===== src/rtl/pc_uart_tx_sched.sv =====
// pc_uart_tx_sched: shares one byte-wide UART transmitter between two
// requesters that each hand over a whole FRAME_BYTES-byte frame.
// Arbitration is round-robin, and the winner keeps the grant until its frame is done.
// The frame is captured at grant time and sent MSB byte first through the
// transmitter's tx_start/tx_data/tx_rdy handshake.
//
// Ports:
//   clk, rst_n        clock, asynchronous active-low reset
//   req0/req1         level requests, held until the matching done pulse
//   frame0/frame1     frames; byte [8*FRAME_BYTES-1 -: 8] is sent first
//   gnt0/gnt1         requester owns the transmitter (grant through done)
//   done0/done1       one-cycle pulse when that requester's frame has gone out
//   busy              scheduler not in IDLE
//   tx_start/tx_data  one-cycle start pulse and the byte to send
//   tx_rdy            transmitter idle; drops the cycle after a start is taken
module pc_uart_tx_sched #(
    parameter int FRAME_BYTES = 3
) (
    input  logic                     clk,
    input  logic                     rst_n,
    input  logic                     req0,
    input  logic [8*FRAME_BYTES-1:0] frame0,
    input  logic                     req1,
    input  logic [8*FRAME_BYTES-1:0] frame1,
    output logic                     gnt0,
    output logic                     gnt1,
    output logic                     done0,
    output logic                     done1,
    output logic                     busy,
    output logic                     tx_start,
    output logic [7:0]               tx_data,
    input  logic                     tx_rdy
);

    localparam int FW = 8 * FRAME_BYTES;
    localparam int IW = (FRAME_BYTES > 1) ? $clog2(FRAME_BYTES) : 1;

    typedef enum logic [1:0] {IDLE, LOAD, WAIT_BUSY, WAIT_DONE} state_t;

    state_t        state, state_nxt;
    logic [FW-1:0] sh;        // frame in flight, current byte at the top
    logic [FW-1:0] sh_adv;
    logic [FW-1:0] sel_frame;
    logic [IW-1:0] idx;
    logic          rr;        // 1: requester 1 wins a tie
    logic          win;       // 1: requester 1 wins this arbitration
    logic          grant, advance, finish, last;

    assign last      = (idx == IW'(FRAME_BYTES - 1));
    assign sh_adv    = sh << 8;
    assign win       = (req0 && req1) ? rr : req1;
    assign sel_frame = win ? frame1 : frame0;

    always_comb begin
        state_nxt = state;
        grant     = 1'b0;
        advance   = 1'b0;
        finish    = 1'b0;
        case (state)
            IDLE:      if ((req0 || req1) && tx_rdy) begin
                           grant     = 1'b1;
                           state_nxt = LOAD;
                       end
            LOAD:      state_nxt = WAIT_BUSY;
            WAIT_BUSY: if (!tx_rdy) state_nxt = WAIT_DONE;
            WAIT_DONE: if (tx_rdy) begin
                           if (last) begin
                               finish    = 1'b1;
                               state_nxt = IDLE;
                           end else begin
                               advance   = 1'b1;
                               state_nxt = LOAD;
                           end
                       end
            default:   state_nxt = IDLE;
        endcase
    end

    // done is taken straight from the WAIT_DONE exit so it lands in the very
    // cycle the grant is released; gnt is still high during that cycle.
    assign tx_start = (state == LOAD);
    assign busy     = (state != IDLE);
    assign done0    = finish && gnt0;
    assign done1    = finish && gnt1;

    always_ff @(posedge clk or negedge rst_n) begin
        if (!rst_n) begin
            state   <= IDLE;
            sh      <= '0;
            idx     <= '0;
            rr      <= 1'b0;
            gnt0    <= 1'b0;
            gnt1    <= 1'b0;
            tx_data <= 8'h00;
        end else begin
            state <= state_nxt;
            if (grant) begin
                sh      <= sel_frame;
                tx_data <= sel_frame[FW-1 -: 8];
                idx     <= '0;
                gnt0    <= ~win;
                gnt1    <= win;
            end
            // tx_data is loaded on the way into LOAD, so it is already valid
            // while tx_start is high and stays put until the next LOAD.
            if (advance) begin
                sh      <= sh_adv;
                tx_data <= sh_adv[FW-1 -: 8];
                idx     <= idx + IW'(1);
            end
            if (finish) begin
                gnt0 <= 1'b0;
                gnt1 <= 1'b0;
                rr   <= gnt0;   // favour whoever was not just served
            end
        end
    end

endmodule


===== config.mk =====
export PLATFORM = ihp-sg13g2
export DESIGN_NAME = pc_uart_tx_sched
export DESIGN_NICKNAME = d
export VERILOG_FILES = /design/src/rtl/pc_uart_tx_sched.sv
export SDC_FILE = /design/constraint.sdc
export NUM_CORES = 1
export LEC_CHECK = 0
export BUFFER_PORTS_ARGS = -buffer_cell sg13g2_buf_2
export CORE_MARGIN = 18
export CORE_UTILIZATION = 47
export CTS_CLUSTER_DIAMETER = 80
export CTS_CLUSTER_SIZE = 5
export DETAILED_ROUTE_END_ITERATION = 10
export PLACE_DENSITY = 0.77
export RECOVER_POWER = 25
export SLEW_MARGIN = 25
export SYNTH_ARGS = -nofsm -noshare
export SYNTH_HDL_FRONTEND = slang
export SYNTH_SLANG_ARGS = --single-unit

===== constraint.sdc =====
create_clock -name clk -period 1.1 [get_ports clk]
set_clock_uncertainty 0.15 [all_clocks]
set_input_delay 0.22 -clock clk [delete_from_list [all_inputs] [get_ports clk]]
set_output_delay 0.22 -clock clk [all_outputs]
set_load 0.005 [all_outputs]

==> results.md, run 1 <==
* WP data required at 0.73 ns
* Worst reg-to-reg setup slack at -0.06 ns
* Antenna diodes at 0
* Hold slack at 0.0653 ns
* Ranking of synthesized cells by area: dfrbpq_1, nand3_1, and3_1
* Metal3 routed WL at 3.18 mm
* Tapcells at 0
* Cell repeated most along the worst path: nor2b_2
* Max_cap viols at 0
* Nets at 394
* Root Buffer: buf_4
* Die area at 14800 um2
* Max-fanout violation count at 0
* Cell Pwr Density at 948 nW/um2
* Period Utilization, post-route at 109%
* Placed standard-cell area at 4340 um2
* Most common cell after layout, fill and taps aside: buf_2
* Total negative slack at -0.708 ns
* Drc violations at 0
* Slew @ Worst Pin at 0.244 ns
* Yosys reg bits at 31
* Final worst slack at -0.102 ns
* Critical Path Fanout Max at 3
* Final Cell Area at 4610 um2
* Post-Place Cells at 323
* Syn Nets at 279
* Critical Path AT at 0.83 ns
* Largest net degree at the start of global routing at 9
* Slew Limit Fails at 0
* Post-Syn Instances at 226
* Share of cells above drive strength 1 at 32.4%
* Hold path depth at 3
* Critical path's slowest cell: dfrbpq_1
* Post-route insts no fill at 340
* Hold Path End: sh[4]
* # IOs at 67
* Die X at 122 um
* Antenna-violating nets left at 0
* P_leak at 185 nW
* FF-to-FF Start: idx[1]
* Bufs and invs on worst path at 1
* Commonest cells after routing, fill and taps aside: buf_2, nand3_1, buf_1
* Metal4 WL at 102 um
* Crit path launch type: flop
* Unrepaired setup endpoints after global routing: yes
* Total number of vias at 1899
* GP Congestion at 0.514
* First-pass detailed-route iteration total at 4
* Clk Latency, worst-skew pair at 0.21 ns
* Total track usage at 7.26%
* Sequential share of the synthesized area at 44.2%
* Max Freq at 832 MHz
* TritonCTS clock tree: built
* R2R depth at 8
* DR iter-0 viols at 115
* Setup crit end kind: output pin
* Clk slew on worst S/H paths at 0.04 ns
* Critical path, cell by cell: nor2b_2 > nor2b_2 > and2_1 > buf_2
* Port Buf Inserts at 66
* Failing checks: setup timing
* First-pass GRT wire length at 11.9 mm
* Vias per std cell at 5.59
* Hold WC Path Type: in2reg
* Fillers at 376
* Aggregate global routing overflow at 0
* Yosys top cell area share at 44.2%
* Min-Delay Startpoint: frame0[4]
* Post-DP HPWL at 6.09 mm
* Syn. warnings at 1
* CTS Sinks at 31
* Worst setup path category: reg2out
* Initial antenna violation count at 0
* CTS Buf Count at 9
* Maximum vdd drop at 5.83 mV
* Core Rows at 22
* Cell Area, Synth at 3440 um2
* H-tree depth at 3
* Initial Util at 48.6%
* Wirelength per Cell at 22.2 um
* Vias in the first global route at 1952
* Core Area at 7070 um2
* Endpoints failing hold at 0
* Critical Path Source: idx[1]
* Final setup fails at 20
* Largest stage delay on the critical path at 0.19 ns
* Post-Route WL at 7.56 mm
* Post-synth cell types at 22
* Area leader, netlist: dfrbpq_1
* R2R Path End: sh[8]
* Synth-to-Final Area Change at 34.1%
* Max-slew headroom at 90.3%
* CTS max path bufs at 2
* Syn Area/Cell at 15.2 um2
* Die H at 122 um
* Crit path max-delay family: simple AND/OR/NAND/NOR gates
* Post-route minimum period at 1.20 ns
* Metal2 wire length at 4.27 mm
* Outcome: finished, violations left
layer usage:
layer   vias to the layer above  global-route usage, %  share of wire [%]
Metal5                        -                      0                  0
Metal4                        0                      0                1.3
Metal3                       29                   11.0                 42
Metal2                      834                   19.0                 57
Metal1                     1036                      -                  -
registers in the layout (all words and copies together) (netlist names):
signal and flops:
rr 1, gnt0 1, sh 16, gnt1 1, idx 2, state 2
tx_data 8
worst min-delay path, stage by stage:
cell,delay [ns]
buf_2,0.06
a21oi_1,0.07
o21ai_1,0.05
kinds of logic after synthesis:
kind of cell / after synthesis / synth area share, %
and+or+nand+nor: 103 / 28.8
AOI/OAI and AO/OA: 53 / 14.1
buffers and inverters: 38 / 12.4
DFF: 31 / 44.2
muxes: 1 / 0.528
cell usage after synthesis:
master	count
a21o_1	1
a21oi_1	25
and2_1	2
and3_1	25
buf_1	4
buf_16	1
buf_2	5
buf_4	3
buf_8	7
dfrbpq_1	31
inv_1	18
mux2_1	1
nand2_1	18
nand2b_1	1
nand3_1	44
nand4_1	1
nor2_1	4
nor2_2	1
nor2b_1	3
nor3_1	1
o21ai_1	27
or2_1	3
worst max path at each step:
| stage | endpoint | slack (ns) | cells after the start |
|---|---|---|---|
| 2_1_floorplan | gnt0 | 0.06 | 7 |
| 4_1_cts | done0 | -0.09 | 4 |
| 6_report | done0 | -0.10 | 4 |
| 5_1_grt | done0 | -0.18 | 4 |
| 3_3_place_gp | sh[9] | -0.04 | 7 |
| 3_5_place_dp | tx_data[7] | -0.06 | 7 |
power breakdown:
group	switching [mW]	internal [mW]	total, mW
logic	0.634	0.770	1.40
registers	0.173	2.23	2.40
clock network	0.259	0.301	0.560
total	1.07	3.30	4.37
stage by stage:
stage | utilization, % | setup WS (ns) | total power [mW]
global placement | 61.5 | -0.0399 | 3.61
floorplan | - | 0.0588 | 3.14
global route | 65.2 | -0.177 | 4.61
detailed placement | 61.5 | -0.0559 | 3.67
CTS | 64.5 | -0.0892 | 4.29
finish | 65.2 | -0.102 | 4.37
timing repair:
item,CTS,global route
pin swaps,5,9
setup endpoints to repair,25,30
gates resized for setup,8,10
setup buffers,7,0
hold buffers,0,0
final cells by class:
cell class                 count  area (um2)  area share [%]
timing repair buffer         124        1340            29.1
clock inverter                 1        5.44           0.118
multi-input combinational    157        1510            32.8
clock buffer                   9         131            2.83
sequential                    31        1520            33.0
inverter                      18        98.0            2.13
Note: power is estimated with default switching activity, not from simulation.
==> inputs of run 2 (changes only) <==
Settings changed: CORE_ASPECT_RATIO from default to 1.1.
==> results.md, run 2 (synthesis results as in run 1) <==
* Total track usage at 7.07%
* Die area at 14800 um2
* Critical Path Fanout Max at 4
* Period Utilization, post-route at 108%
* Core Rows at 23
* Post-DP HPWL at 5.99 mm
* Maximum vdd drop at 12.0 mV
* First-pass GRT wire length at 11.8 mm
* Failing checks: setup timing
* Most common cell after layout, fill and taps aside: buf_2
* Switching Fraction at 24.2%
* Initial Util at 48.7%
* Core Area at 7050 um2
* Critical path's slowest cell: dfrbpq_1
* TritonCTS clock tree: built
* Die X at 118 um
* Max-slew headroom at 91.6%
* GP Congestion at 0.517
* Total power at 4.35 mW
* Final setup fails at 16
* Unrepaired setup endpoints after global routing: yes
* Share of cells above drive strength 1 at 33.6%
* DR iter-0 viols at 127
* Largest register FFs at 16
* Critical path, cell by cell: nor2b_2 > nor2b_2 > and2_1 > buf_2
* Max_cap viols at 0
* Antenna-violating nets left at 0
* Fin util at 65.3%
* Worst setup path category: reg2out
* Post-route insts no fill at 342
* Comb power frac at 32.2%
* P_leak at 185 nW
* Vias in the first global route at 1979
* CTS Sinks at 31
* Die H at 126 um
* Slew @ Worst Pin at 0.210 ns
* # IOs at 67
* Metal3 routed WL at 3.24 mm
* First-pass detailed-route iteration total at 4
* Total number of vias at 1873
* Port Buf Inserts at 66
* Post-route minimum period at 1.19 ns
* Fillers at 372
* Largest stage delay on the critical path at 0.19 ns
* Dpl ws at -0.0852 ns
* Wirelength per Cell at 21.8 um
* Max-fanout violation count at 0
* Antenna diodes at 0
* Slew Limit Fails at 0
* Cell repeated most along the worst path: nor2b_2
* Flop pwr share at 55.2%
* CTS max path bufs at 2
* Endpoints failing hold at 0
* Crit path launch type: flop
* Final worst slack at -0.0919 ns
* Setup crit end kind: output pin
* Max Freq at 839 MHz
* Hold WC Path Type: in2reg
* WP data required at 0.73 ns
* Tapcells at 0
* Switch Pwr at 1.05 mW
* Vias per std cell at 5.48
* Critical Path AT at 0.82 ns
* Hold slack at 0.0712 ns
* H-tree depth at 3
* Initial antenna violation count at 0
* Commonest cells after routing, fill and taps aside: buf_2, nand3_1, buf_1
* Cell Pwr Density at 944 nW/um2
* Metal4 WL at 107 um
* Root Buffer: buf_4
* Post-Route WL at 7.47 mm
* Power share of the clock group at 12.7%
* Post-Place Cells at 323
* Largest registers: sh: 16 flops, tx_data: 8 flops
* Largest net degree at the start of global routing at 9
* CTS Buf Count at 9
* Nets at 396
* Drc violations at 0
* Metal2 wire length at 4.13 mm
* Top reg by flops: sh
* Cell internal pwr at 3.29 mW
* Synth-to-Final Area Change at 34.0%
* Outcome: finished, violations left
* Clk Latency, worst-skew pair at 0.21 ns
* Cts hold-fix bufs at 0
* Aggregate global routing overflow at 0
* Clk slew on worst S/H paths at 0.04 ns
==> run 2: changes by cell type in the layout (fill, tap and decap cells not counted), moves of 2 or more <==
cell,delta
a21oi_2,+2
nor2_1,-2
nor2_2,+2
buf_4,+2
buf_2,+2
a21oi_1,-2
==> run 2: timing repair <==
item | CTS | global route
gates resized for setup | 7 | 14
setup buffers | 8 | 4
pin swaps | 6 | 6
endpoints found under the setup margin | 12 | 31
==> run 2: per-stage QoR <==
stage          area, um2  setup TNS [ns]
2_1_floorplan       3440               0
3_3_place_gp        4300          -0.770
3_5_place_dp        4300           -1.26
4_1_cts             4500          -0.188
5_1_grt             4600           -2.26
6_report            4600          -0.329
==> run 2: final timing paths <==
kind                            from         end  slack [ns]  cells after the start
setup reg to reg            state[1]       sh[9]       -0.02                      7
hold reg to reg                sh[1]       sh[1]        0.14                      2
max in group asynchronous      rst_n  tx_data[5]        0.36                      2
setup / recovery              idx[1]       done1       -0.09                      4
min in group asynchronous      rst_n      sh[10]        0.16                      1
hold / removal             frame0[3]       sh[3]        0.07                      3
==> run 2: worst max-delay path: cells and delay by family, from the launching register on <==
kind	cells	cell delay (ns)
simple gates	3	0.36
buf+inv	1	0.07
flops	1	0.19
==> run 2: power groups by stage <==
stage / clock network, mW / registers (mW) / logic, mW
after floorplan: 0 / 2.38 / 0.764
after global placement: 0 / 2.39 / 1.22
after detailed placement: 0 / 2.41 / 1.26
after CTS: 0.563 / 2.40 / 1.30
after global routing: 0.608 / 2.43 / 1.56
final: 0.550 / 2.40 / 1.40
==> run 2: routing by layer <==
layer   vias up  global-route usage [%]  part of all wire (%)
Metal4        0                       0                   1.4
Metal2      825                    18.4                    55
Metal1     1036                       -                     -
Metal3       12                    10.9                    43
Metal5        -                       0                     0
==> run 2: layout make-up <==
type                    instances  area (um2)  area share [%]
multi-input cells             157        1530            33.2
flip-flops and latches         31        1520            33.1
repair buffers                126        1320            28.7
clock buffers                   9         131            2.84
inverters                      18        98.0            2.13
clock inverters                 1        5.44           0.118
==> inputs of run 3 (changes only) <==
Settings changed: CTS_BUF_LIST from default to sg13g2_buf_16.
==> results.md, run 3 (synthesis results as in run 1) <==
* Outcome: finished, violations left
* Failing checks: setup timing
* CTS max path bufs at 2
* Die area at 14800 um2
* Clk Latency, worst-skew pair at 0.16 ns
* Clk slew on worst S/H paths at 0.02 ns
* Worst reg-to-reg setup slack at -0.16 ns
* R2R depth at 8
* Initial antenna violation count at 0
* H-tree depth at 3
* TritonCTS clock tree: built
* Hold Path End: sh[3]
* Post-DP HPWL at 5.99 mm
* Aggregate global routing overflow at 0
* Antenna-violating nets left at 0
* Placed standard-cell area at 4300 um2
* Endpoints failing hold at 0
* Share of cells above drive strength 1 at 39.0%
* Final worst slack at -0.159 ns
* Initial Util at 48.7%
* Largest net degree at the start of global routing at 9
* CTS Sinks at 31
* WP data required at 0.96 ns
* Max Freq at 795 MHz
* Max_cap viols at 0
* Commonest cells after routing, fill and taps aside: buf_2, nand3_1, buf_1
* Drc violations at 0
* Wirelength per Cell at 27.4 um
* Critical path, cell by cell: buf_1 > nor2_2 > nand3_1 > buf_4 > buf_16 > buf_16 > nand3_1 > nand3_1
* Cts hold-fix bufs at 0
* # IOs at 67
* Core Area at 7050 um2
* R2R Path End: sh[14]
* Cell Pwr Density at 1110 nW/um2
* Largest register FFs at 16
* Port Buf Inserts at 66
* Total number of vias at 2132
* Total track usage at 7.80%
* Final setup fails at 30
* Die X at 118 um
* Tapcells at 0
* Root Buffer: buf_16
* Slew @ Worst Pin at 0.201 ns
* Maximum vdd drop at 10.9 mV
* Bufs and invs on worst path at 4
* Cell repeated most along the worst path: nand3_1
* Die H at 126 um
* Post-route minimum period at 1.26 ns
* Unrepaired setup endpoints after global routing: yes
* CTS Buf Count at 9
* Critical path's slowest cell: dfrbpq_2
* Largest stage delay on the critical path at 0.18 ns
* Top reg by flops: sh
* Vias in the first global route at 2026
* Setup crit end kind: flop
* Critical Path Fanout Max at 8
* GP Congestion at 0.517
* Period Utilization, post-route at 114%
* Fin util at 73.9%
* Worst setup path category: reg2reg
* Hold path depth at 3
* Fillers at 287
* Most common cell after layout, fill and taps aside: buf_2
* First-pass detailed-route iteration total at 4
* DR iter-0 viols at 150
* Final Cell Area at 5210 um2
* Max-fanout violation count at 0
* Post-Route WL at 9.49 mm
* Hold WC Path Type: in2reg
* First-pass GRT wire length at 12.9 mm
* Largest registers: sh: 16 flops, tx_data: 8 flops
* Min-Delay Startpoint: frame0[3]
* Total negative slack at -1.73 ns
* FF-to-FF Start: state[1]
* Max-slew headroom at 92.0%
* Critical Path AT at 1.12 ns
* Nets at 400
* Crit path launch type: flop
* P_leak at 172 nW
* Crit path max-delay family: simple AND/OR/NAND/NOR gates
* Core Rows at 23
* Slew Limit Fails at 0
* Synth-to-Final Area Change at 51.7%
* Vias per std cell at 6.16
* Antenna diodes at 0
* Dpl ws at -0.0852 ns
-- run 3: cell count changes in the layout (fill, tap and decap cells not counted), moves of 2 or more --
| cell | delta |
|---|---|
| nand2_2 | +14 |
| buf_8 | +6 |
| buf_1 | -2 |
| buf_16 | +14 |
| nand2_1 | -14 |
| buf_4 | -13 |
-- run 3: how the worst max path moves through the flow --
stage / startpoint / to / slack [ns] / depth (start not counted)
2_1_floorplan: req1 / gnt0 / 0.06 / 7
3_3_place_gp: req0 / tx_data[0] / -0.07 / 7
3_5_place_dp: req0 / sh[8] / -0.09 / 7
4_1_cts: state[1] / done1 / -0.04 / 4
5_1_grt: state[0] / sh[14] / -0.19 / 8
6_report: state[1] / sh[14] / -0.16 / 8
-- run 3: per-layer routing --
| layer | track usage, % | wire, um |
|---|---|---|
| Metal5 | 0 | 22 |
| Metal4 | 0.553 | 631 |
| Metal3 | 10.9 | 3750 |
| Metal2 | 21.3 | 5080 |
-- run 3: what timing repair did --
action                     CTS  global route
pin swaps                    7            35
gates resized for setup     12            42
setup endpoints to repair    4            30
setup buffers                9             9
-- run 3: through the flow --
| stage | power (mW) | cells | hold slack, ns |
|---|---|---|---|
| finish | 5.80 | 346 | 0.123 |
| floorplan | 3.14 | 226 | 0.117 |
| CTS | 5.37 | 342 | 0.115 |
| global placement | 3.61 | 323 | 0.128 |
| global route | 6.03 | 346 | 0.117 |
| detailed placement | 3.67 | 323 | 0.131 |
-- run 3: power breakdown --
part / total (mW) / switching [mW] / internal [mW]
Sequential: 2.45 / 0.210 / 2.24
Clock: 1.60 / 0.416 / 1.19
Combinational: 1.75 / 0.785 / 0.961
-- run 3: cell type report --
| class | count | area, um2 | area share, % |
|---|---|---|---|
| Clock buffer | 9 | 408 | 7.83 |
| Clock inverter | 1 | 5.44 | 0.104 |
| Inverter | 18 | 98.0 | 1.88 |
| Multi-Input combinational cell | 157 | 1570 | 30.2 |
| Sequential cell | 31 | 1520 | 29.2 |
| Timing Repair Buffer | 130 | 1610 | 30.8 |
-- run 3: worst reg2reg max path: stages, from the launching register on --
cell and delay, ns:
dfrbpq_2 0.18, buf_1 0.09, nor2_2 0.09, nand3_1 0.12, buf_4 0.13, buf_16 0.09
buf_16 0.08, nand3_1 0.07, nand3_1 0.12
